==> src/rtl/sru_pkg.sv <==
// Shared definitions for the store read-modify-write path: access sizes
// (same encoding as the load path), FSM states and request legality.
package sru_pkg;

  localparam int ADDR_W = 32;

  localparam logic [1:0] W = 2'b00;
  localparam logic [1:0] H = 2'b01;
  localparam logic [1:0] B = 2'b10;

  typedef enum logic [1:0] {
    IDLE  = 2'd0,
    READ  = 2'd1,
    WRITE = 2'd2,
    DONE  = 2'd3
  } sru_state_t;

  // Illegal size, or an access that is not naturally aligned for its size.
  function automatic logic bad_req(input logic [1:0] size, input logic [1:0] lane);
    return (size == 2'b11) || ((size == H) && lane[0]) || ((size == W) && (lane != 2'b00));
  endfunction

endpackage

==> src/rtl/store_rmw_unit_if.sv <==
// Request-side and memory-side signals of the store read-modify-write unit.
// Handshakes: the requester raises req and holds it until it sees the one-cycle
// done pulse (req is sampled only while idle). Towards memory, rd or wr stays
// high with stable mem_addr/mem_wdata until a cycle in which ack is high;
// that cycle completes the access. ack is ignored while no strobe is high.
interface store_rmw_unit_if;
  import sru_pkg::*;

  logic              I_SRU_req;
  logic [ADDR_W-1:0] I_SRU_addr;
  logic [31:0]       I_SRU_data;
  logic [1:0]        I_SRU_size;
  logic              O_SRU_busy;
  logic              O_SRU_done;
  logic              O_SRU_err;
  logic [ADDR_W-1:0] O_SRU_mem_addr;
  logic              O_SRU_mem_rd;
  logic              O_SRU_mem_wr;
  logic [31:0]       O_SRU_mem_wdata;
  logic [31:0]       I_SRU_mem_rdata;
  logic              I_SRU_mem_ack;
  sru_state_t        state_dbg;

  modport slave (
    input  I_SRU_req, I_SRU_addr, I_SRU_data, I_SRU_size, I_SRU_mem_rdata, I_SRU_mem_ack,
    output O_SRU_busy, O_SRU_done, O_SRU_err, O_SRU_mem_addr, O_SRU_mem_rd,
           O_SRU_mem_wr, O_SRU_mem_wdata, state_dbg
  );

  modport master (
    output I_SRU_req, I_SRU_addr, I_SRU_data, I_SRU_size, I_SRU_mem_rdata, I_SRU_mem_ack,
    input  O_SRU_busy, O_SRU_done, O_SRU_err, O_SRU_mem_addr, O_SRU_mem_rd,
           O_SRU_mem_wr, O_SRU_mem_wdata, state_dbg
  );

endinterface

==> src/rtl/store_lane_merge.sv <==
// Replaces the addressed little-endian byte/halfword lane of an old memory
// word with right-justified store data; word size passes the data through.
module store_lane_merge
  import sru_pkg::*;
(
  input  logic [31:0] old_word,
  input  logic [31:0] data,
  input  logic [1:0]  size,
  input  logic [1:0]  lane,
  output logic [31:0] merged
);

  always_comb begin
    merged = old_word;
    case (size)
      W:       merged = data;
      H:       merged[{lane[1], 4'b0000} +: 16] = data[15:0];
      B:       merged[{lane, 3'b000} +: 8] = data[7:0];
      default: merged = old_word;
    endcase
  end

endmodule

==> src/rtl/store_rmw_unit.sv <==
// Store unit for a word-only data memory: word stores write directly,
// halfword/byte stores read the word, merge the lane(s) and write it back.
module store_rmw_unit
  import sru_pkg::*;
(
  input  logic           I_SRU_clk,
  input  logic           I_SRU_rst_n,
  store_rmw_unit_if.slave bus
);

  sru_state_t        state, state_nxt;
  logic [ADDR_W-1:0] addr_q;
  logic [31:0]       data_q;
  logic [31:0]       word_q;
  logic [31:0]       merged;
  logic [1:0]        size_q;
  logic              err_q;
  logic              take_req;
  logic              take_rd;
  logic              req_bad;

  assign req_bad = bad_req(bus.I_SRU_size, bus.I_SRU_addr[1:0]);

  store_lane_merge u_merge (
    .old_word (bus.I_SRU_mem_rdata),
    .data     (data_q),
    .size     (size_q),
    .lane     (addr_q[1:0]),
    .merged   (merged)
  );

  always_comb begin
    state_nxt = state;
    take_req  = 1'b0;
    take_rd   = 1'b0;
    case (state)
      IDLE: begin
        if (bus.I_SRU_req) begin
          take_req = 1'b1;
          if (req_bad)                 state_nxt = DONE;
          else if (bus.I_SRU_size == W) state_nxt = WRITE;
          else                         state_nxt = READ;
        end
      end
      READ: begin
        if (bus.I_SRU_mem_ack) begin
          take_rd   = 1'b1;
          state_nxt = WRITE;
        end
      end
      WRITE:   if (bus.I_SRU_mem_ack) state_nxt = DONE;
      DONE:    state_nxt = IDLE;
      default: state_nxt = IDLE;
    endcase
  end

  always_ff @(posedge I_SRU_clk or negedge I_SRU_rst_n) begin
    if (!I_SRU_rst_n) state <= IDLE;
    else              state <= state_nxt;
  end

  // word_q doubles as the direct write data for word stores.
  always_ff @(posedge I_SRU_clk or negedge I_SRU_rst_n) begin
    if (!I_SRU_rst_n) begin
      addr_q <= '0;
      data_q <= '0;
      size_q <= '0;
      err_q  <= 1'b0;
      word_q <= '0;
    end else begin
      if (take_req) begin
        addr_q <= bus.I_SRU_addr;
        data_q <= bus.I_SRU_data;
        size_q <= bus.I_SRU_size;
        err_q  <= req_bad;
        word_q <= bus.I_SRU_data;
      end
      if (take_rd) word_q <= merged;
    end
  end

  assign bus.O_SRU_busy      = (state != IDLE);
  assign bus.O_SRU_done      = (state == DONE);
  assign bus.O_SRU_err       = (state == DONE) && err_q;
  assign bus.O_SRU_mem_rd    = (state == READ);
  assign bus.O_SRU_mem_wr    = (state == WRITE);
  assign bus.O_SRU_mem_addr  = {addr_q[ADDR_W-1:2], 2'b00};
  assign bus.O_SRU_mem_wdata = word_q;
  assign bus.state_dbg       = state;

endmodule

==> src/flat_wrapper.sv <==
// flat-port wrapper written by rule: the top's interface ports become plain ports
module store_rmw_unit_flat import sru_pkg::*;
  (I_SRU_clk, I_SRU_rst_n, bus_I_SRU_req, bus_I_SRU_addr, bus_I_SRU_data, bus_I_SRU_size, bus_I_SRU_mem_rdata, bus_I_SRU_mem_ack, bus_O_SRU_busy, bus_O_SRU_done, bus_O_SRU_err, bus_O_SRU_mem_addr, bus_O_SRU_mem_rd, bus_O_SRU_mem_wr, bus_O_SRU_mem_wdata, bus_state_dbg);
  store_rmw_unit_if bus_i ();
  input  logic I_SRU_clk;
  input  logic I_SRU_rst_n;
  input wire logic [$bits(bus_i.I_SRU_req)-1:0] bus_I_SRU_req;
  input wire logic [$bits(bus_i.I_SRU_addr)-1:0] bus_I_SRU_addr;
  input wire logic [$bits(bus_i.I_SRU_data)-1:0] bus_I_SRU_data;
  input wire logic [$bits(bus_i.I_SRU_size)-1:0] bus_I_SRU_size;
  input wire logic [$bits(bus_i.I_SRU_mem_rdata)-1:0] bus_I_SRU_mem_rdata;
  input wire logic [$bits(bus_i.I_SRU_mem_ack)-1:0] bus_I_SRU_mem_ack;
  output wire logic [$bits(bus_i.O_SRU_busy)-1:0] bus_O_SRU_busy;
  output wire logic [$bits(bus_i.O_SRU_done)-1:0] bus_O_SRU_done;
  output wire logic [$bits(bus_i.O_SRU_err)-1:0] bus_O_SRU_err;
  output wire logic [$bits(bus_i.O_SRU_mem_addr)-1:0] bus_O_SRU_mem_addr;
  output wire logic [$bits(bus_i.O_SRU_mem_rd)-1:0] bus_O_SRU_mem_rd;
  output wire logic [$bits(bus_i.O_SRU_mem_wr)-1:0] bus_O_SRU_mem_wr;
  output wire logic [$bits(bus_i.O_SRU_mem_wdata)-1:0] bus_O_SRU_mem_wdata;
  output wire logic [$bits(bus_i.state_dbg)-1:0] bus_state_dbg;
  assign bus_i.I_SRU_req = bus_I_SRU_req;
  assign bus_i.I_SRU_addr = bus_I_SRU_addr;
  assign bus_i.I_SRU_data = bus_I_SRU_data;
  assign bus_i.I_SRU_size = bus_I_SRU_size;
  assign bus_i.I_SRU_mem_rdata = bus_I_SRU_mem_rdata;
  assign bus_i.I_SRU_mem_ack = bus_I_SRU_mem_ack;
  assign bus_O_SRU_busy = bus_i.O_SRU_busy;
  assign bus_O_SRU_done = bus_i.O_SRU_done;
  assign bus_O_SRU_err = bus_i.O_SRU_err;
  assign bus_O_SRU_mem_addr = bus_i.O_SRU_mem_addr;
  assign bus_O_SRU_mem_rd = bus_i.O_SRU_mem_rd;
  assign bus_O_SRU_mem_wr = bus_i.O_SRU_mem_wr;
  assign bus_O_SRU_mem_wdata = bus_i.O_SRU_mem_wdata;
  assign bus_state_dbg = bus_i.state_dbg;
  store_rmw_unit u_core (.I_SRU_clk(I_SRU_clk), .I_SRU_rst_n(I_SRU_rst_n), .bus(bus_i));
endmodule
==> config.mk <==
export PLATFORM = asap7
export DESIGN_NAME = store_rmw_unit_flat
export DESIGN_NICKNAME = d
export VERILOG_FILES = /design/src/rtl/sru_pkg.sv /design/src/rtl/store_rmw_unit_if.sv /design/src/rtl/store_lane_merge.sv /design/src/rtl/store_rmw_unit.sv /design/src/flat_wrapper.sv
export SDC_FILE = /design/constraint.sdc
export NUM_CORES = 1
export LEC_CHECK = 0
export BUFFER_PORTS_ARGS = -buffer_cell BUFx2_ASAP7_75t_R
export CELL_PAD_IN_SITES_DETAIL_PLACEMENT = 1
export CELL_PAD_IN_SITES_GLOBAL_PLACEMENT = 1
export CORE_MARGIN = 2
export CORE_UTILIZATION = 46
export CORNER = TC
export CTS_CLUSTER_SIZE = 8
export DETAILED_ROUTE_END_ITERATION = 16
export PLACE_DENSITY_LB_ADDON = 0.1
export SYNTH_ARGS = -nofsm -noshare
export SYNTH_HDL_FRONTEND = slang
export SYNTH_SLANG_ARGS = --single-unit
==> constraint.sdc <==
# times in ps, capacitances in fF
create_clock -name I_SRU_clk -period 470 [get_ports I_SRU_clk]
set_clock_uncertainty 10 [all_clocks]
set_input_delay 23.5 -clock I_SRU_clk [delete_from_list [all_inputs] [get_ports I_SRU_clk]]
set_output_delay 23.5 -clock I_SRU_clk [all_outputs]
set_load 10 [all_outputs]
==> asap7_excerpts/config.mk <==
# Some lines of asap7/config.mk
# A value set with ?= is a default, which the design's own settings replace.
export DONT_USE_CELLS          = *x1p*_ASAP7* *xp*_ASAP7*
export DONT_USE_CELLS          += SDF* ICG*
export MIN_ROUTING_LAYER       ?= M2
export MIN_CLK_ROUTING_LAYER   ?= M4
export MAX_ROUTING_LAYER       ?= M7
==> asap7_excerpts/tech.lef <==
# Some lines of asap7/lef/asap7_tech_1x_201209.lef
LAYER M2
  TYPE ROUTING ;
  DIRECTION HORIZONTAL ;
  WIDTH 0.018 ;
  PITCH 0.045 0.036 ;
END M2
LAYER M3
  TYPE ROUTING ;
  DIRECTION VERTICAL ;
  PITCH 0.036 ;
  WIDTH 0.018 ;
END M3
LAYER M4
  TYPE ROUTING ;
  DIRECTION HORIZONTAL ;
  PITCH 0.048 ;
  WIDTH 0.024 ;
END M4
LAYER M5
  TYPE ROUTING ;
  DIRECTION VERTICAL ;
  PITCH 0.048 ;
  WIDTH 0.024 ;
END M5
LAYER M6
  TYPE ROUTING ;
  DIRECTION HORIZONTAL ;
  PITCH 0.064 ;
  WIDTH 0.032 ;
END M6
LAYER M7
  TYPE ROUTING ;
  DIRECTION VERTICAL ;
  PITCH 0.064 ;
  WIDTH 0.032 ;
  TYPE ROUTING ;
  DIRECTION VERTICAL ;
END M7
# Some lines of asap7/lef/asap7sc7p5t_28_R_1x_220121a.lef
SITE asap7sc7p5t
  CLASS CORE ;
  SIZE 0.054 BY 0.270 ;
END asap7sc7p5t
==> asap7_excerpts/setRC.tcl <==
# Some lines of asap7/setRC.tcl
# kohm/um and fF/um, for estimates until the routed wires are extracted.
set_layer_rc -layer M2 -resistance 4.62311E-02 -capacitance 1.84542E-01
set_layer_rc -layer M3 -resistance 3.63251E-02 -capacitance 1.53955E-01
set_layer_rc -layer M4 -resistance 2.03083E-02 -capacitance 1.89434E-01
set_layer_rc -layer M5 -resistance 1.93005E-02 -capacitance 1.71593E-01
set_layer_rc -layer M6 -resistance 1.18619E-02 -capacitance 1.76146E-01
set_layer_rc -layer M7 -resistance 1.25311E-02 -capacitance 1.47030E-01
set_wire_rc -signal -resistance 3.23151E-02 -capacitance 1.73323E-01
set_wire_rc -clock -resistance 5.13971E-02 -capacitance 1.44549E-01
==> asap7_excerpts/cells.lib <==
/* Parts of the Liberty data used for synthesis and timing (excerpt, values as in the source). It
   holds, for a selection of cell families, the type with the most total area after synthesis (run
   1). It also covers part of the worst setup path after layout (run 1). Delay tables are given for
   some arcs of that path, cut to the rows and columns near its slews and loads. Of an arc's
   conditions, only those that set its delay on the path are kept. The other tables are samples, cut
   to their first index points. Units and nominal conditions, the same in each file, are given once.
   Other cells, attributes and tables are omitted. */
/* asap7/lib/NLDM/asap7sc7p5t_AO_RVT_TT_nldm_211120.lib.gz */
library (asap7sc7p5t_AO_RVT_TT_nldm_211120) {
  delay_model : table_lookup;
  capacitive_load_unit (1,ff);
  leakage_power_unit : "1pW";
  time_unit : "1ps";
  voltage_unit : "1V";
  nom_temperature : 25;
  nom_voltage : 0.7;
  operating_conditions (PVT_0P7V_25C) {
    process : 1;
    temperature : 25;
    voltage : 0.7;
  }
  lu_table_template (delay_template_7x7_x1) {
    variable_1 : input_net_transition;
    variable_2 : total_output_net_capacitance;
  }
  cell (AO21x1_ASAP7_75t_R) {
    area : 0.08748;
    leakage_power () {
      value : 121.333;
    }
    pin (Y) {
      direction : output;
      function : "(A1 * A2) + (B)";
    }
    pin (A1) {
      direction : input;
      capacitance : 0.556025;
      rise_capacitance : 0.556025;
      fall_capacitance : 0.547479;
    }
    pin (A2) {
      direction : input;
      capacitance : 0.57002;
      rise_capacitance : 0.57002;
      fall_capacitance : 0.56961;
    }
    pin (B) {
      direction : input;
      capacitance : 0.570737;
      rise_capacitance : 0.56451;
      fall_capacitance : 0.570737;
    }
  }
  cell (AO222x2_ASAP7_75t_R) {
    area : 0.17496;
    pin (Y) {
      direction : output;
      function : "(A1 * A2) + (B1 * B2) + (C1 * C2)";
      timing () {
        related_pin : "B1";
        timing_sense : positive_unate;
        timing_type : combinational;
        when : "(A1 * !A2 * B2 * C1 * !C2)";
        cell_fall (delay_template_7x7_x1) {
          index_1 ("10, 20");
          index_2 ("1.44, 2.88, 5.76");
          values ( \
            "42.6379, 47.0322, 53.9276", \
            "44.9632, 49.3384, 56.308" \
          );
        }
      }
    }
    pin (A1) {
      direction : input;
      capacitance : 0.547959;
      rise_capacitance : 0.540763;
      fall_capacitance : 0.547959;
    }
    pin (A2) {
      direction : input;
      capacitance : 0.514666;
      rise_capacitance : 0.51466;
      fall_capacitance : 0.514666;
    }
    pin (B1) {
      direction : input;
      capacitance : 0.544398;
      rise_capacitance : 0.537763;
      fall_capacitance : 0.544398;
    }
    pin (B2) {
      direction : input;
      capacitance : 0.499046;
      rise_capacitance : 0.499046;
      fall_capacitance : 0.497786;
    }
    pin (C1) {
      direction : input;
      capacitance : 0.589144;
      rise_capacitance : 0.589144;
      fall_capacitance : 0.588244;
    }
    pin (C2) {
      direction : input;
      capacitance : 0.545787;
      rise_capacitance : 0.545787;
      fall_capacitance : 0.538596;
    }
  }
}
/* asap7/lib/NLDM/asap7sc7p5t_INVBUF_RVT_TT_nldm_220122.lib.gz */
library (asap7sc7p5t_INVBUF_RVT_TT_nldm_211120) {
  lu_table_template (delay_template_7x7_x1) {
    variable_1 : input_net_transition;
    variable_2 : total_output_net_capacitance;
  }
  cell (BUFx2_ASAP7_75t_R) {
    area : 0.0729;
    leakage_power () {
      value : 136.426;
    }
    pin (Y) {
      direction : output;
      function : "A";
      timing () {
        related_pin : "A";
        timing_sense : positive_unate;
        timing_type : combinational;
        cell_fall (delay_template_7x7_x1) {
          index_1 ("10, 20, 40");
          index_2 ("1.44, 2.88, 5.76");
          values ( \
            "20.1543, 23.2247, 28.4881", \
            "23.8343, 26.8191, 32.0155", \
            "30.2713, 33.4216, 38.7057" \
          );
        }
      }
    }
    pin (A) {
      direction : input;
      capacitance : 0.534279;
      rise_capacitance : 0.534279;
      fall_capacitance : 0.53423;
    }
  }
}
/* asap7/lib/NLDM/asap7sc7p5t_SEQ_RVT_TT_nldm_220123.lib */
library (asap7sc7p5t_SEQ_RVT_TT_nldm_220123) {
  lu_table_template (delay_template_7x7) {
    variable_1 : input_net_transition;
    variable_2 : total_output_net_capacitance;
  }
  power_lut_template (passive_power_template_7x1) {
    variable_1 : input_transition_time;
  }
  cell (DFFASRHQNx1_ASAP7_75t_R) {
    area : 0.37908;
    leakage_power () {
      value : 288.555;
    }
    pin (QN) {
      direction : output;
      function : "IQN";
      timing () {
        related_pin : "CLK";
        timing_sense : non_unate;
        timing_type : rising_edge;
        cell_fall (delay_template_7x7) {
          index_1 ("20, 40, 80");
          index_2 ("2.88, 5.76, 11.52, 23.04");
          values ( \
            "72.3062, 85.7377, 107.359, 146.133", \
            "77.9739, 91.4094, 113.046, 151.79", \
            "86.1947, 99.6339, 121.274, 160.028" \
          );
        }
      }
    }
    pin (CLK) {
      direction : input;
      capacitance : 0.462899;
      rise_capacitance : 0.462899;
      fall_capacitance : 0.461096;
      internal_power () {
        when : "(!D * !RESETN * !SETN * !QN)";
        rise_power (passive_power_template_7x1) {
          index_1 ("5, 10");
          values ( \
            "0.267014, 0.264108" \
          );
        }
      }
    }
    pin (D) {
      direction : input;
      capacitance : 0.561679;
      rise_capacitance : 0.561679;
      fall_capacitance : 0.558755;
    }
    pin (RESETN) {
      direction : input;
      capacitance : 0.73979;
      rise_capacitance : 0.73979;
      fall_capacitance : 0.737324;
    }
    pin (SETN) {
      direction : input;
      capacitance : 1.07945;
      rise_capacitance : 1.07724;
      fall_capacitance : 1.07945;
    }
    ff (IQN,IQNN) {
      clear : "!SETN";
      clocked_on : "CLK";
      next_state : "!D";
      preset : "!RESETN";
    }
  }
}
/* asap7/lib/NLDM/asap7sc7p5t_SIMPLE_RVT_TT_nldm_211120.lib.gz */
library (asap7sc7p5t_SIMPLE_RVT_TT_nldm_211120) {
  lu_table_template (delay_template_7x7_x1) {
    variable_1 : input_net_transition;
    variable_2 : total_output_net_capacitance;
  }
  cell (NOR2x1_ASAP7_75t_R) {
    area : 0.08748;
    leakage_power () {
      value : 82.0628;
    }
    pin (Y) {
      direction : output;
      function : "(!A * !B)";
    }
    pin (A) {
      direction : input;
      capacitance : 1.00136;
      rise_capacitance : 0.963743;
      fall_capacitance : 1.00136;
    }
    pin (B) {
      direction : input;
      capacitance : 1.01718;
      rise_capacitance : 1.01718;
      fall_capacitance : 1.01471;
    }
  }
  cell (OR2x2_ASAP7_75t_R) {
    area : 0.08748;
    pin (Y) {
      direction : output;
      function : "(A) + (B)";
      timing () {
        related_pin : "B";
        timing_sense : positive_unate;
        timing_type : combinational;
        cell_fall (delay_template_7x7_x1) {
          index_1 ("80, 160");
          index_2 ("5.76, 11.52, 23.04");
          values ( \
            "51.1951, 61.4608, 80.6826", \
            "63.2255, 73.6393, 92.5639" \
          );
        }
      }
    }
    pin (A) {
      direction : input;
      capacitance : 0.506717;
      rise_capacitance : 0.495458;
      fall_capacitance : 0.506717;
    }
    pin (B) {
      direction : input;
      capacitance : 0.520764;
      rise_capacitance : 0.520764;
      fall_capacitance : 0.519559;
    }
  }
}
After elaboration in Yosys (flattened, before gate mapping). Cells that the tools add are included.

Add/subtract/negate cells: 2. Equality and inequality tests: 10. Shift-type cells: 4. Mux-type cells: 15. Reduce and logical (&&, ||, !) cells: 12.

Operator list (number): $pmux 32 s3 (1); $bwmux 32 (2); $mux 32 (2); $shift 16x7->32 const A (1); $shift 8x7->32 const A (1); $shiftx 16x7->32 (1); $shiftx 8x7->32 (1); $neg 5->7 (2); $mux 2 (5); $eq 2x2->1 const B (4); $pmux 2 s4 (1); $eq 2x1->1 const B (3); $logic_not 2->1 (3); $ne 2x2->1 const B (3); $reduce_bool 2->1 (3); $mux 1 (4); $logic_and 1x1->1 (3); $reduce_and 3->1 (1); $logic_or 1x1->1 (2).

Register bits after elaboration: 101. Bits of input ports: 102. Output and inout bits: 71. Word-level logic and storage cells: 49.

Longest topological paths before layout. Gate-level depths: netlist (run 1).

Word-level depth: 7. Depth in mapped cells: 7. Depth with buffers taken out: 5.

Modules after synthesis. From an unflattened synthesis (run 1), not the netlist that was laid out.

Cells, all modules: 553. Area, all modules: 79.344 µm².

By module, submodules not included: store_rmw_unit (times used 1, cells each 446, area each 67.724 µm², sequential area each 38.287 µm²); store_lane_merge (times used 1, cells each 107, area each 11.620 µm², sequential area each 0.000 µm²).

Least setup slack after synthesis (run 1). OpenSTA, ideal clock, no wires.

Path kind: register -> register. From: reg u_core.size_q[0]. To: reg u_core.word_q[8], in the netlist u_core.bus.O_SRU_mem_wdata[8]. Setup time: 28.6 ps. Arrival time: 245.6 ps. Data required time: 431.4 ps. Setup slack: 185.9 ps. Cell stages (with the launch flop): 8. Path buffers: 2. Period minus slack after synthesis: 284.1 ps. Path through: DFFASRHQNx1 -> BUFx2 -> INVx1 -> OA31x2 -> BUFx3 -> NAND2x1 -> OA211x2 -> AOI221x1.

Longest elaborated chain between the ends: 3. Elaborated cells between the ends (all ways): 5. Classes of those cells: 2 x eq/ne; 2 x mux; 1 x reduce/logical.

Ends and longest elaborated chain: start: declaration (RTL line store_rmw_unit.sv:16) `logic [1:0] size_q;`; start signal: assignment (RTL line store_rmw_unit.sv:74) `size_q <= bus.I_SRU_size;`; $eq 2x2->1 (tied with other cells) (RTL line store_lane_merge.sv:15) `case (size)`; $pmux 32 s3 * (RTL line store_lane_merge.sv:15); $mux 32 * (RTL line store_rmw_unit.sv:78) `if (take_rd) word_q <= merged;`; end signal: assignment (RTL line store_rmw_unit.sv:76) `word_q <= bus.I_SRU_data;`; end signal: assignment (RTL line store_rmw_unit.sv:78); end: declaration (RTL line store_rmw_unit.sv:14) `logic [31:0] word_q;`.

Mark *: on every way between the ends. The rest lies on a longest branch, timed or not. A chain may end at the register's enable or synchronous reset.

Worst setup path in the final report (run 1).
From: reg u_core.addr_q[1]. To: reg u_core.word_q[4], in the netlist u_core.bus.O_SRU_mem_wdata[4].

Longest elaborated chain between the ends: 5. Elaborated cells between the ends (all ways): 10. Classes of those cells: 2 x add/sub; 4 x shift; 4 x mux.

Ends and longest elaborated chain: start: declaration (RTL line store_rmw_unit.sv:12) `logic [ADDR_W-1:0] addr_q;`; start signal: assignment (RTL line store_rmw_unit.sv:72) `addr_q <= bus.I_SRU_addr;`; $neg 5->7, on equally long branches (RTL line store_lane_merge.sv:17, store_lane_merge.sv:18); $shiftx 16x7->32 (tied with other cells) (RTL line store_lane_merge.sv:17) `H: merged[{lane[1], 4'b0000} +: 16] = data[15:0];`; $bwmux 32, on equally long branches (RTL line store_lane_merge.sv:17, store_lane_merge.sv:18); $pmux 32 s3 * (RTL line store_lane_merge.sv:15); $mux 32 * (RTL line store_rmw_unit.sv:78).

Marked as above.

The excerpt's cells in the synthesized netlist (run 1).
Cells by type: DFFASRHQNx1 (number 101, area of all instances 38.287 µm²); AO21x1 (number 88, area of all instances 7.698 µm²); NOR2x1 (number 78, area of all instances 6.823 µm²); BUFx2 (number 67, area of all instances 4.884 µm²); AO222x2 (number 20, area of all instances 3.499 µm²); OR2x2 (number 6, area of all instances 0.525 µm²); types not in the excerpt (24) (number 245, area of all instances 22.818 µm²); total (number 605, area of all instances 84.535 µm²).

Worst setup path after layout (run 1), arc by arc. Loads are pin plus wire capacitance. Wire resistance can move a delay away from a plain table lookup.

Path kind: register -> register. Clock arrival at the launching flip-flop: 68.8 ps.

Arcs: DFFASRHQNx1 (arc CLK->QN, edge in and out rise->fall, wire delay to the input 0.0 ps, slew at the input 33.2 ps, fanout 12, load capacitance 10.58 fF, cell delay 106.5 ps, output arrival 175.3 ps); OR2x2 (arc B->Y, edge in and out fall->fall, wire delay to the input 0.7 ps, slew at the input 93.2 ps, fanout 5, load capacitance 6.21 fF, cell delay 53.8 ps, output arrival 229.7 ps); AOI22x1 (arc A2->Y, edge in and out fall->rise, wire delay to the input 0.5 ps, slew at the input 29.8 ps, fanout 16, load capacitance 16.83 fF, cell delay 80.5 ps, output arrival 310.7 ps); NOR2x1 (arc B->Y, edge in and out rise->fall, wire delay to the input 3.6 ps, slew at the input 169.6 ps, fanout 1, load capacitance 1.13 fF, cell delay 32.0 ps, output arrival 346.3 ps); AO21x1 (arc B->Y, edge in and out fall->fall, wire delay to the input 0.2 ps, slew at the input 36.4 ps, fanout 1, load capacitance 0.61 fF, cell delay 27.7 ps, output arrival 374.1 ps); AO222x2 (arc B1->Y, edge in and out fall->fall, wire delay to the input 0.0 ps, slew at the input 12.3 ps, fanout 1, load capacitance 0.76 fF, cell delay 41.1 ps, output arrival 415.3 ps); BUFx2 (arc A->Y, edge in and out fall->fall, wire delay to the input 0.1 ps, slew at the input 15.0 ps, fanout 1, load capacitance 1.03 fF, cell delay 21.1 ps, output arrival 436.4 ps).

Arrival time: 436.6 ps. Data required time: 527.3 ps. Setup slack: 90.7 ps.

==> results of run 1 <==
==> power groups by stage <==
stage / sequential, mW / clock (mW) / combinational [mW]
after floorplan: 0.530 / 0 / 0.975
after global placement: 0.570 / 0 / 1.07
after detailed placement: 0.572 / 0 / 1.09
after CTS: 0.565 / 0.142 / 1.20
after global routing: 0.576 / 0.151 / 1.29
final: 0.570 / 0.145 / 1.25
==> cell families after synthesis <==
family                 Yosys count
AOI/OAI and AO/OA              206
buffers and inverters          153
DFF                            101
other                            2
and+or+nand+nor                143
==> final cells by class <==
cell class	instances	area [µm²]	share of cell area, %
tie cells	103	4.505	3.746
clock inverters	7	1.298	1.079
inverters	79	3.514	2.922
multi-input cells	349	37.00	30.77
flip-flops and latches	101	38.29	31.83
repair buffers	433	31.89	26.51
clock buffers	9	0.9185	0.7637
well taps	98	2.858	2.376
==> per-layer routing <==
metal	vias up	part of all wire (%)	track usage, %
M1	2894	-	-
M2	4492	32	22.05
M3	695	52	23.14
M4	110	12	3.701
M5	0	4.5	3.731
M6	0	0	0
M7	-	0	0
==> cells in the mapped netlist <==
cell	instances	area, µm²
BUFx2_ASAP7_75t_R	67	4.884
OR2x2_ASAP7_75t_R	6	0.5249
AO22x1_ASAP7_75t_R	22	2.887
INVx3_ASAP7_75t_R	1	0.07290
AO21x1_ASAP7_75t_R	88	7.698
TIEHIx1_ASAP7_75t_R	1	0.04374
DFFASRHQNx1_ASAP7_75t_R	101	38.29
AO222x2_ASAP7_75t_R	20	3.499
AO221x1_ASAP7_75t_R	2	0.2916
OR3x1_ASAP7_75t_R	5	0.4374
OR4x1_ASAP7_75t_R	8	0.8165
INVx1_ASAP7_75t_R	76	3.324
AND3x2_ASAP7_75t_R	1	0.1021
INVx2_ASAP7_75t_R	2	0.1166
OA211x2_ASAP7_75t_R	22	2.566
OAI21x1_ASAP7_75t_R	6	0.6998
AND2x2_ASAP7_75t_R	10	0.8748
AOI22x1_ASAP7_75t_R	1	0.1458
OA21x2_ASAP7_75t_R	14	1.429
NOR2x1_ASAP7_75t_R	78	6.823
OA31x2_ASAP7_75t_R	1	0.2187
AOI221x1_ASAP7_75t_R	11	2.245
BUFx3_ASAP7_75t_R	4	0.3499
BUFx4f_ASAP7_75t_R	1	0.1166
TIELOx1_ASAP7_75t_R	1	0.04374
OAI22x1_ASAP7_75t_R	16	2.333
AO32x1_ASAP7_75t_R	3	0.3499
NAND2x1_ASAP7_75t_R	25	2.187
AND3x1_ASAP7_75t_R	10	0.8748
BUFx6f_ASAP7_75t_R	2	0.2916
==> path summary, 6_finish.rpt <==
path,from,cells past startpoint,endpoint
min,bus_I_SRU_req,3,u_core.bus.O_SRU_mem_wdata[29]
min reg2reg,u_core.bus.O_SRU_mem_wdata[26],1,u_core.bus.O_SRU_mem_wdata[26]
max in group asynchronous,I_SRU_rst_n,5,u_core.addr_q[8]
min in group asynchronous,I_SRU_rst_n,4,u_core.bus.O_SRU_mem_wdata[29]
max reg2reg,u_core.addr_q[1],6,u_core.bus.O_SRU_mem_wdata[4]
max,u_core.addr_q[1],6,u_core.bus.O_SRU_mem_wdata[4]
==> per-stage QoR <==
step,cell area (µm²),hold slack (ps),std cells,utilization (%)
floorplan,88.95,-7.663,706,-
global placement,99.83,38.05,913,55.89
detailed placement,99.83,38.40,913,55.89
CTS,115.8,-36.43,1118,64.85
global route,120.3,-0.6335,1179,67.34
finish,120.3,1.816,1179,67.34
==> what timing repair did <==
item / in CTS / in global routing
hold buffers: 189 / 61
endpoints found under the setup margin: 0 / 0
hold endpoints to repair: 169 / 87
==> registers in the layout, indices dropped and copies added, names as in the netlist <==
signal,flops
u_core.bus.O_SRU_mem_wdata,32
u_core.data_q,32
u_core.addr_q,32
u_core.size_q,2
u_core.bus.state_dbg,2
u_core.err_q,1
==> critical path, delay by kind of cell (launching register included) <==
family	cells	cell delay, ps
AOI/OAI and AO/OA	3	149
buffers and inverters	1	21
DFF	1	106
and+or+nand+nor	2	86
==> metrics.yaml, run 1 <==
clocking:
  numCtsBuffers: 9
  htree_num_levels: 3
  cts_tree: "done"
  postCtsSetupBuffers: 0
  cts_sinks: 101
  clock_latency_of_the_later_clocked_register_in_the_worst_skew_pair_ps: 69
  clock_tree.root_cell: "BUFx4_ASAP7_75t_R"
  clk_pin_slew_ps: 33
  post_cts_resize_count: 0
  clock_path_buffers: 2
timing:
  tightestPinTransition_ps: 193.5
  setup_violations: 0
  setup_total_negative_slack_ps: 0
  hold_viol: 0
  achievable-frequency_mhz: 2636
  relSlewSlack_pct: 39.53
  rsz0062_at_grt: "no"
  finalMaxSlewViolations: 0
  final.min_clock_period_ps: 379.3
  worst_slack_ps: 90.69
  period_share_pct: 80.71
routing:
  wl_m4_um: 346
  via_to_cell_ratio: 6.947
  drt-wirelength-per-cell_um: 2.536
  wl_m2_um: 945
  dr_wl_m3_mm: 1.561
  drtIter0Drc: 197
  dr.pass1.iters: 4
  detail-route-antenna-nets: 0
  via_count: 8191
  drc: 0
  routed_wirelength_mm: 2.990
floorplanning:
  std_cell_rows: 49
  fp.coreArea_um2: 178.6
  fp.dieW_um: 17.56
  die_area_um2: 308.2
  die_height_um: 17.56
  boundaryPins: 173
  initial_cell_density_of_the_core_pct: 47.33
synth:
  sequential_element_share_of_the_synthesized_area_pct: 45.29
  syn_inst: 605
  synth-adder-area-share_pct: 0
  area_of_the_mapped_netlist_um2: 84.54
  yosys_register_bits: 101
  post_synth_xor_area_fraction_pct: 0
  synth.distinct_cells: 30
  yosys_warnings: 1
  synth_area_per_cell_um2: 0.1397
  synth_simple_gate_area_share_pct: 14.95
  dominant_combinational_cell_family_by_area_after_synthesis: "compound AO/OA/AOI/OAI gates"
  area_fraction_in_compound_gates_after_synthesis_pct: 28.82
place:
  buffer_ports.inserted: 170
  gp_routability_congestion: 0.6056
  dp_hpwl_mm: 1.806
  dp_worst_setup_slack_ps: 127.9
worst_hold_path:
  hold_class: "input port to flip-flop"
power_and_ir_drop:
  pwr_density_cell_nw_per_um2: 16340
  power.internal_mw: 0.9730
  p_switching_mw: 0.9924
  seqPwrFrac_pct: 29.0
  sw_frac_of_total_pct: 50.49
  static-leakage-power_nw: 79.32
  worst_supply_voltage_drop_on_vdd_mv: 3.734
  power.share.combinational_pct: 63.6
  design_power_total_mw: 1.965
  power.share.clock_pct: 7.4
setup_path:
  critical_path_peak_fanout: 16
  endpoint_kind: "flip-flop"
  regToRegSetupSlack_ps: 91
  critical_path_data_arrival_time_ps: 437
  critPathSlowestCell: "DFFASRHQNx1_ASAP7_75t_R"
  crit_path_start_kind: "flip-flop"
  max_stage_delay_ps: 106
  path_class: "flip-flop to flip-flop"
  worst_ep_required_time_ps: 527
  path_cells: "OR2x2 -> AOI22x1 -> NOR2x1 -> AO21x1 -> AO222x2 -> BUFx2"
global_routing:
  grt_start_max_net_pins: 71
  grtUsageTotal_pct: 10.83
  via_count_of_the_first_global_routing_pass: 7520
  gr-total-overflow: 0
  grt_first_pass_wirelength_mm: 4.195
layout:
  syn_to_layout_area_delta_pct: 42.27
  most-common-layout-cells: "BUFx2_ASAP7_75t_R, DFFASRHQNx1_ASAP7_75t_R, TIEHIx1_ASAP7_75t_R, AO21x1_ASAP7_75t_R, NOR2x1_ASAP7_75t_R"
  antenna-diode-count: 0
  num-nets-final: 1178
  fillers: 1520
  drive_above_1_share_pct: 48.66
  layout.cells.most_common: "BUFx2_ASAP7_75t_R"
job:
  max_cap_violations: 0
run_status:
  status: "finished clean"
No activity file was read; power rests on OpenSTA's default activity.
==> run 2: changes to the inputs <==
--- a/config.mk
+++ b/config.mk
@@ -9,7 +9,7 @@
 export CELL_PAD_IN_SITES_DETAIL_PLACEMENT = 1
 export CELL_PAD_IN_SITES_GLOBAL_PLACEMENT = 1
 export CORE_MARGIN = 2
-export CORE_UTILIZATION = 46
+export CORE_UTILIZATION = 38
 export CORNER = TC
 export CTS_CLUSTER_SIZE = 8
 export DETAILED_ROUTE_END_ITERATION = 16
==> constraint.sdc (replaced) <==
# times in ps, capacitances in fF
create_clock -name I_SRU_clk -period 330 [get_ports I_SRU_clk]
set_clock_uncertainty 10 [all_clocks]
set_input_delay 16.5 -clock I_SRU_clk [delete_from_list [all_inputs] [get_ports I_SRU_clk]]
set_output_delay 16.5 -clock I_SRU_clk [all_outputs]
set_load 10 [all_outputs]
==> run 2 against run 1 <==
Combinational power is 48% higher. Sequential share of layout area is 1.1 points lower. Highest routed layer unchanged. Critical path type unchanged. Register-to-register slack worse by 72 ps. Via count is 3.5% lower.
==> metrics.yaml, run 2 (synthesized netlist as in run 1, its figures left out) <==
clocking:
  clock_tree.root_cell: "BUFx4_ASAP7_75t_R"
  htree_num_levels: 3  # unchanged
  numCtsBuffers: 9  # unchanged
  post_cts_resize_count: 0  # unchanged
  clock_path_buffers: 2  # unchanged
  clock_latency_of_the_later_clocked_register_in_the_worst_skew_pair_ps: 70  # about the same
  cts_tree: "done"
  clk_pin_slew_ps: 35  # +2 ps
  cts_sinks: 101  # unchanged
floorplanning:
  boundaryPins: 173  # unchanged
  std_cell_rows: 54  # +10%
  die_height_um: 18.92  # +7.7%
  fp.coreArea_um2: 216.5  # +21%
  fp.dieW_um: 18.92  # +7.7%
  initial_cell_density_of_the_core_pct: 39.04  # -8.3 points
  die_area_um2: 357.8  # +16%
routing:
  wl_m4_um: 231  # -33%
  drc: 0  # unchanged
  drtIter0Drc: 211  # +7.1%
  via_to_cell_ratio: 6.383  # -8.1%
  wl_m2_um: 994  # +5.2%
  routed_wirelength_mm: 2.771  # -7.3%
  dr.pass1.iters: 3  # -1
  drt-wirelength-per-cell_um: 2.236  # -12%
  dr_wl_m3_mm: 1.407  # -9.9%
  via_count: 7908  # -3.5%
  detail-route-antenna-nets: 0  # unchanged
setup_path:
  endpoint_kind: "flip-flop"
  path_class: "flip-flop to flip-flop"
  crit_path_start_kind: "flip-flop"
  path_cells: "BUFx3 -> INVx3 -> AND3x2 -> OA211x2 -> OA211x2 -> AOI221x1 -> BUFx2"
  cp_top_family: "compound AO/OA/AOI/OAI gates"
  max_stage_delay_ps: 68  # -38 ps
  worst_ep_required_time_ps: 372  # -156 ps
  critPathSlowestCell: "DFFASRHQNx1_ASAP7_75t_R"
  sum_of_buffers_and_inverters_on_the_critical_path: 3  # +2
  regToRegSetupSlack_ps: 19  # -72 ps
  critical_path_peak_fanout: 22  # +6
  cell_with_the_most_instances_on_the_worst_path: "OA211x2_ASAP7_75t_R"
  critical_path_data_arrival_time_ps: 353  # -84 ps
timing:
  rsz0062_at_grt: "no"
  setup_violations: 0  # unchanged
  setup_total_negative_slack_ps: 0  # unchanged
  tightestPinTransition_ps: 153.1  # -40.46 ps
  final.min_clock_period_ps: 311.1  # -68.17 ps
  finalMaxSlewViolations: 0  # unchanged
  hold_viol: 0  # unchanged
  relSlewSlack_pct: 52.17  # +13 points
  period_share_pct: 94.29  # +14 points
  achievable-frequency_mhz: 3214  # +22%
  worst_slack_ps: 18.86  # -71.83 ps
layout:
  drive_above_1_share_pct: 50.93  # +2.3 points
  layout.cells.most_common: "BUFx2_ASAP7_75t_R"
  syn_to_layout_area_delta_pct: 47.21
  seq_area_um2: 38.29  # unchanged
  multiInputGateArea_um2: 37.00  # unchanged
  antenna-diode-count: 0  # unchanged
  most-common-layout-cells: "BUFx2_ASAP7_75t_R, DFFASRHQNx1_ASAP7_75t_R, TIEHIx1_ASAP7_75t_R, AO21x1_ASAP7_75t_R, NOR2x1_ASAP7_75t_R"
  utilization_pct: 57.47  # -9.9 points
  num-nets-final: 1228  # +4.2%
  fillers: 1699  # +12%
power_and_ir_drop:
  worst_supply_voltage_drop_on_vdd_mv: 5.622  # +51%
  static-leakage-power_nw: 84.24  # +6.2%
  pwr_density_cell_nw_per_um2: 22820  # +40%
global_routing:
  gr-total-overflow: 0  # unchanged
  grt_start_max_net_pins: 50  # -30%
  grtUsageTotal_pct: 8.758  # -2.1 points
  grt_first_pass_wirelength_mm: 4.054  # -3.4%
  via_count_of_the_first_global_routing_pass: 7310  # -2.8%
job:
  max_cap_violations: 0  # unchanged
place:
  dp_worst_setup_slack_ps: 42.81  # -85.10 ps
  gp_routability_congestion: 0.5722  # -5.5%
  buffer_ports.inserted: 170  # unchanged
  dp_hpwl_mm: 1.885  # +4.4%
worst_hold_path:
  hold_class: "input port to flip-flop"
run_status:
  status: "finished clean"
[run 2: cell count changes in the layout (fill, tap and decap cells not counted), sizes merged]
cell / previous run / this run
BUF: 442 / 493
CKINVDC: 3 / 1
INV: 83 / 84
[run 2: what timing repair did]
item | in CTS | in global routing
endpoints found under the hold margin | 131 | 51
setup buffers | 0 | 1
hold buffers | 193 | 93
setup endpoints to repair | 0 | 1
[run 2: metal layers]
layer / track usage, % / vias to the layer above / part of all wire, %
M5: 3.053 / 0 / 5.0
M3: 18.22 / 484 / 51
M7: 0 / - / 0
M6: 0 / 0 / 0
M2: 18.51 / 4317 / 36
M4: 2.896 / 113 / 8.3
M1: - / 2994 / -
[run 2: cell type report]
cell class                 count  area share [%]
clock buffer                  10          0.8787
clock inverter                 6          0.6913
inverter                      79           2.824
multi-input combinational    349           29.74
sequential                   101           30.77
tap                          108           2.531
tie                          103           3.620
timing repair buffer         483           28.95
[run 2: power breakdown]
group          total, mW  internal, mW  switching [mW]
combinational       1.85         0.751            1.10
clock              0.213        0.0720           0.141
sequential         0.775         0.621           0.155
[run 2: worst reg2reg max path, stage delays in order (launching register included)]
cell                     delay, ps
DFFASRHQNx1_ASAP7_75t_R         68
BUFx3_ASAP7_75t_R               27
INVx3_ASAP7_75t_R               10
AND3x2_ASAP7_75t_R              43
OA211x2_ASAP7_75t_R             58
OA211x2_ASAP7_75t_R             39
AOI221x1_ASAP7_75t_R            16
BUFx2_ASAP7_75t_R               23
[run 2: final timing paths]
check,startpoint,endpoint,cells past startpoint
min reg2reg,u_core.bus.O_SRU_mem_wdata[26],u_core.bus.O_SRU_mem_wdata[26],1
max,u_core.bus.state_dbg[0],u_core.bus.O_SRU_mem_wdata[28],7
max reg2reg,u_core.bus.state_dbg[0],u_core.bus.O_SRU_mem_wdata[28],7
min,bus_I_SRU_addr[7],u_core.addr_q[7],5
max in group asynchronous,I_SRU_rst_n,u_core.bus.O_SRU_mem_wdata[23],5
min in group asynchronous,I_SRU_rst_n,u_core.bus.O_SRU_mem_wdata[14],5
[run 2: stage by stage]
| stage | total power, mW | cells | cell area [µm²] | hold WS, ps |
|---|---|---|---|---|
| after floorplan | 2.143 | 706 | 88.95 | -14.66 |
| after global placement | 2.387 | 936 | 101.6 | 21.84 |
| after detailed placement | 2.404 | 936 | 101.6 | 22.13 |
| after CTS | 2.773 | 1145 | 117.6 | -42.81 |
| after global routing | 2.934 | 1239 | 124.4 | 0.03170 |
| final | 2.840 | 1239 | 124.4 | 2.761 |
==> run 3: changes to the inputs <==
--- a/config.mk
+++ b/config.mk
@@ -9,7 +9,7 @@
 export CELL_PAD_IN_SITES_DETAIL_PLACEMENT = 1
 export CELL_PAD_IN_SITES_GLOBAL_PLACEMENT = 1
 export CORE_MARGIN = 2
-export CORE_UTILIZATION = 38
+export CORE_UTILIZATION = 31
 export CORNER = TC
 export CTS_CLUSTER_SIZE = 8
 export DETAILED_ROUTE_END_ITERATION = 16
==> run 3 against run 2 <==
The flow now finishes with violations (negative hold slack). Critical path depth decreased by 3. Fmax is 2.3% lower. Clock-buffer cell count up 1. Total power shrank 0.61%. Largest cell class unchanged.
==> metrics.yaml, run 3 (synthesized netlist as in run 1, its figures left out) <==
run_status:
  status: "finished with violations"
  failed_checks: "negative hold slack"
global_routing:
  grt_first_pass_wirelength_mm: 4.091  # +0.91%
  gr-total-overflow: 0  # unchanged
  grtUsageTotal_pct: 7.722  # -1.0 points
  via_count_of_the_first_global_routing_pass: 7477  # +2.3%
  grt_start_max_net_pins: 56  # +12%
layout:
  design_area_um2: 124.4  # about the same
  num-nets-final: 1224  # -0.33%
  seq_area_um2: 38.29  # unchanged
  multiInputGateArea_um2: 37.00  # unchanged
  fin_cells: 1247  # +0.65%
  most-common-layout-cells: "BUFx2_ASAP7_75t_R, DFFASRHQNx1_ASAP7_75t_R, TIEHIx1_ASAP7_75t_R, AO21x1_ASAP7_75t_R, NOR2x1_ASAP7_75t_R"
  layout.cells.most_common: "BUFx2_ASAP7_75t_R"
  utilization_pct: 46.78  # -11 points
  antenna-diode-count: 0  # unchanged
  drive_above_1_share_pct: 50.75  # -0.17 points
  syn_to_layout_area_delta_pct: 47.17  # about the same
  fillers: 1937  # +14%
clocking:
  clock_tree.root_cell: "BUFx4_ASAP7_75t_R"
  cts_tree: "done"
  htree_num_levels: 3  # unchanged
  numCtsBuffers: 9  # unchanged
  clock_latency_of_the_later_clocked_register_in_the_worst_skew_pair_ps: 68  # -2 ps
  clock_path_buffers: 2  # unchanged
  clk_pin_slew_ps: 33  # -2 ps
  cts_sinks: 101  # unchanged
timing:
  finalMaxSlewViolations: 0  # unchanged
  period_share_pct: 96.47  # +2.2 points
  achievable-frequency_mhz: 3141  # -2.3%
  relSlewSlack_pct: 41.56  # -11 points
  final.min_clock_period_ps: 318.4  # +7.209 ps
  tightestPinTransition_ps: 187.0  # +33.96 ps
  hold-worst-slack_ps: -0.9674  # -3.728 ps
  setup_total_negative_slack_ps: 0  # unchanged
  hold_viol: 1  # +1
  setup_violations: 0  # unchanged
  worst_slack_ps: 11.65  # -7.209 ps
job:
  max_cap_violations: 0  # unchanged
floorplanning:
  die_height_um: 20.51  # +8.4%
  fp.dieW_um: 20.51  # +8.4%
  std_cell_rows: 60  # +11%
  die_area_um2: 420.8  # +18%
  initial_cell_density_of_the_core_pct: 31.79  # -7.3 points
  fp.coreArea_um2: 265.9  # +23%
  boundaryPins: 173  # unchanged
setup_path:
  critical_path_data_arrival_time_ps: 292  # -61 ps
  worst_ep_required_time_ps: 304  # -68 ps
  crit_path_start_kind: "flip-flop"
  cp_top_family: "buffers and inverters"
  critical_path_peak_fanout: 34  # +55%
  depth_of_the_critical_timing_path_with_buffers_and_inverters_included: 4  # -3
  ff2ff_path_depth: 7  # unchanged
  endpoint_kind: "output port"
  critPathSlowestCell: "DFFASRHQNx1_ASAP7_75t_R"
  path_class: "flip-flop to output port"
  sum_of_buffers_and_inverters_on_the_critical_path: 3  # unchanged
  path_cells: "BUFx5 -> OR3x1 -> INVx1 -> BUFx2"
  max_stage_delay_ps: 82  # +14 ps
place:
  gp_routability_congestion: 0.5476  # -4.3%
  placedInstanceArea_um2: 102.3  # +0.75%
  placed_cells_incl_taps: 950  # +1.5%
  dp_hpwl_mm: 1.960  # +4.0%
  buffer_ports.inserted: 170  # unchanged
  dp_worst_setup_slack_ps: 37.08  # -5.725 ps
power_and_ir_drop:
  design_power_total_mw: 2.823  # -0.61%
  pwr_density_cell_nw_per_um2: 22690  # -0.58%
  worst_supply_voltage_drop_on_vdd_mv: 9.259  # +65%
  static-leakage-power_nw: 84.52  # +0.34%
routing:
  drt-wirelength-per-cell_um: 2.275  # +1.7%
  detail-route-antenna-nets: 0  # unchanged
  drtIter0Drc: 190  # -10%
  via_to_cell_ratio: 6.409  # +0.41%
  drc: 0  # unchanged
  dr.pass1.iters: 4  # +1
  via_count: 7992  # +1.1%
  routed_wirelength_mm: 2.837  # +2.4%
worst_hold_path:
  hold_class: "input port to flip-flop"
  instance_count_along_the_most_critical_hold_path: 5  # unchanged
[run 3: cell count changes in the layout (fill, tap and decap cells not counted), sizes merged]
cell / previous run / this run
BUF: 493 / 490
CKINVDC: 1 / 0
[run 3: layout make-up]
type	instances	share of cell area, %
clock buffers	11	0.9375
clock inverters	5	0.3399
inverters	79	2.824
multi-input cells	349	29.74
flip-flops and latches	101	30.77
well taps	120	2.813
tie cells	103	3.621
repair buffers	479	28.95
[run 3: worst register-to-register path, delay by kind of cell (launching register included)]
| family | cells | stage delay, ps |
|---|---|---|
| AOI/OAI and AO/OA | 4 | 130 |
| buffers and inverters | 2 | 68 |
| DFF | 1 | 79 |
| and+or+nand+nor | 1 | 14 |
[run 3: repair_timing]
item	CTS	global route
setup endpoints to repair	1	1
hold endpoints to repair	136	48
gates resized for setup	2	1
setup buffers	0	0
hold buffers	196	85
[run 3: layer usage]
| metal | GRT usage (%) | wire length (µm) |
|---|---|---|
| M7 | 0 | 0 |
| M6 | 0 | 0 |
| M5 | 2.616 | 150 |
| M4 | 2.678 | 243 |
| M3 | 15.65 | 1372 |
| M2 | 16.78 | 1071 |
[run 3: power breakdown]
group / leakage [nW] / internal [mW] / switching (mW)
Combinational: 65.2 / 0.750 / 1.10
Sequential: 17.5 / 0.621 / 0.152
Clock: 1.87 / 0.0700 / 0.130
[run 3: final timing paths]
path	start	end	slack [ps]
max in group asynchronous	I_SRU_rst_n	u_core.data_q[29]	227
min in group asynchronous	I_SRU_rst_n	u_core.data_q[8]	4
hold reg to reg	u_core.bus.O_SRU_mem_wdata[8]	u_core.bus.O_SRU_mem_wdata[8]	56
setup / recovery	u_core.bus.state_dbg[0]	bus_O_SRU_err	12
setup reg to reg	u_core.size_q[0]	u_core.bus.O_SRU_mem_wdata[9]	15
hold / removal	bus_I_SRU_data[8]	u_core.bus.O_SRU_mem_wdata[8]	-1
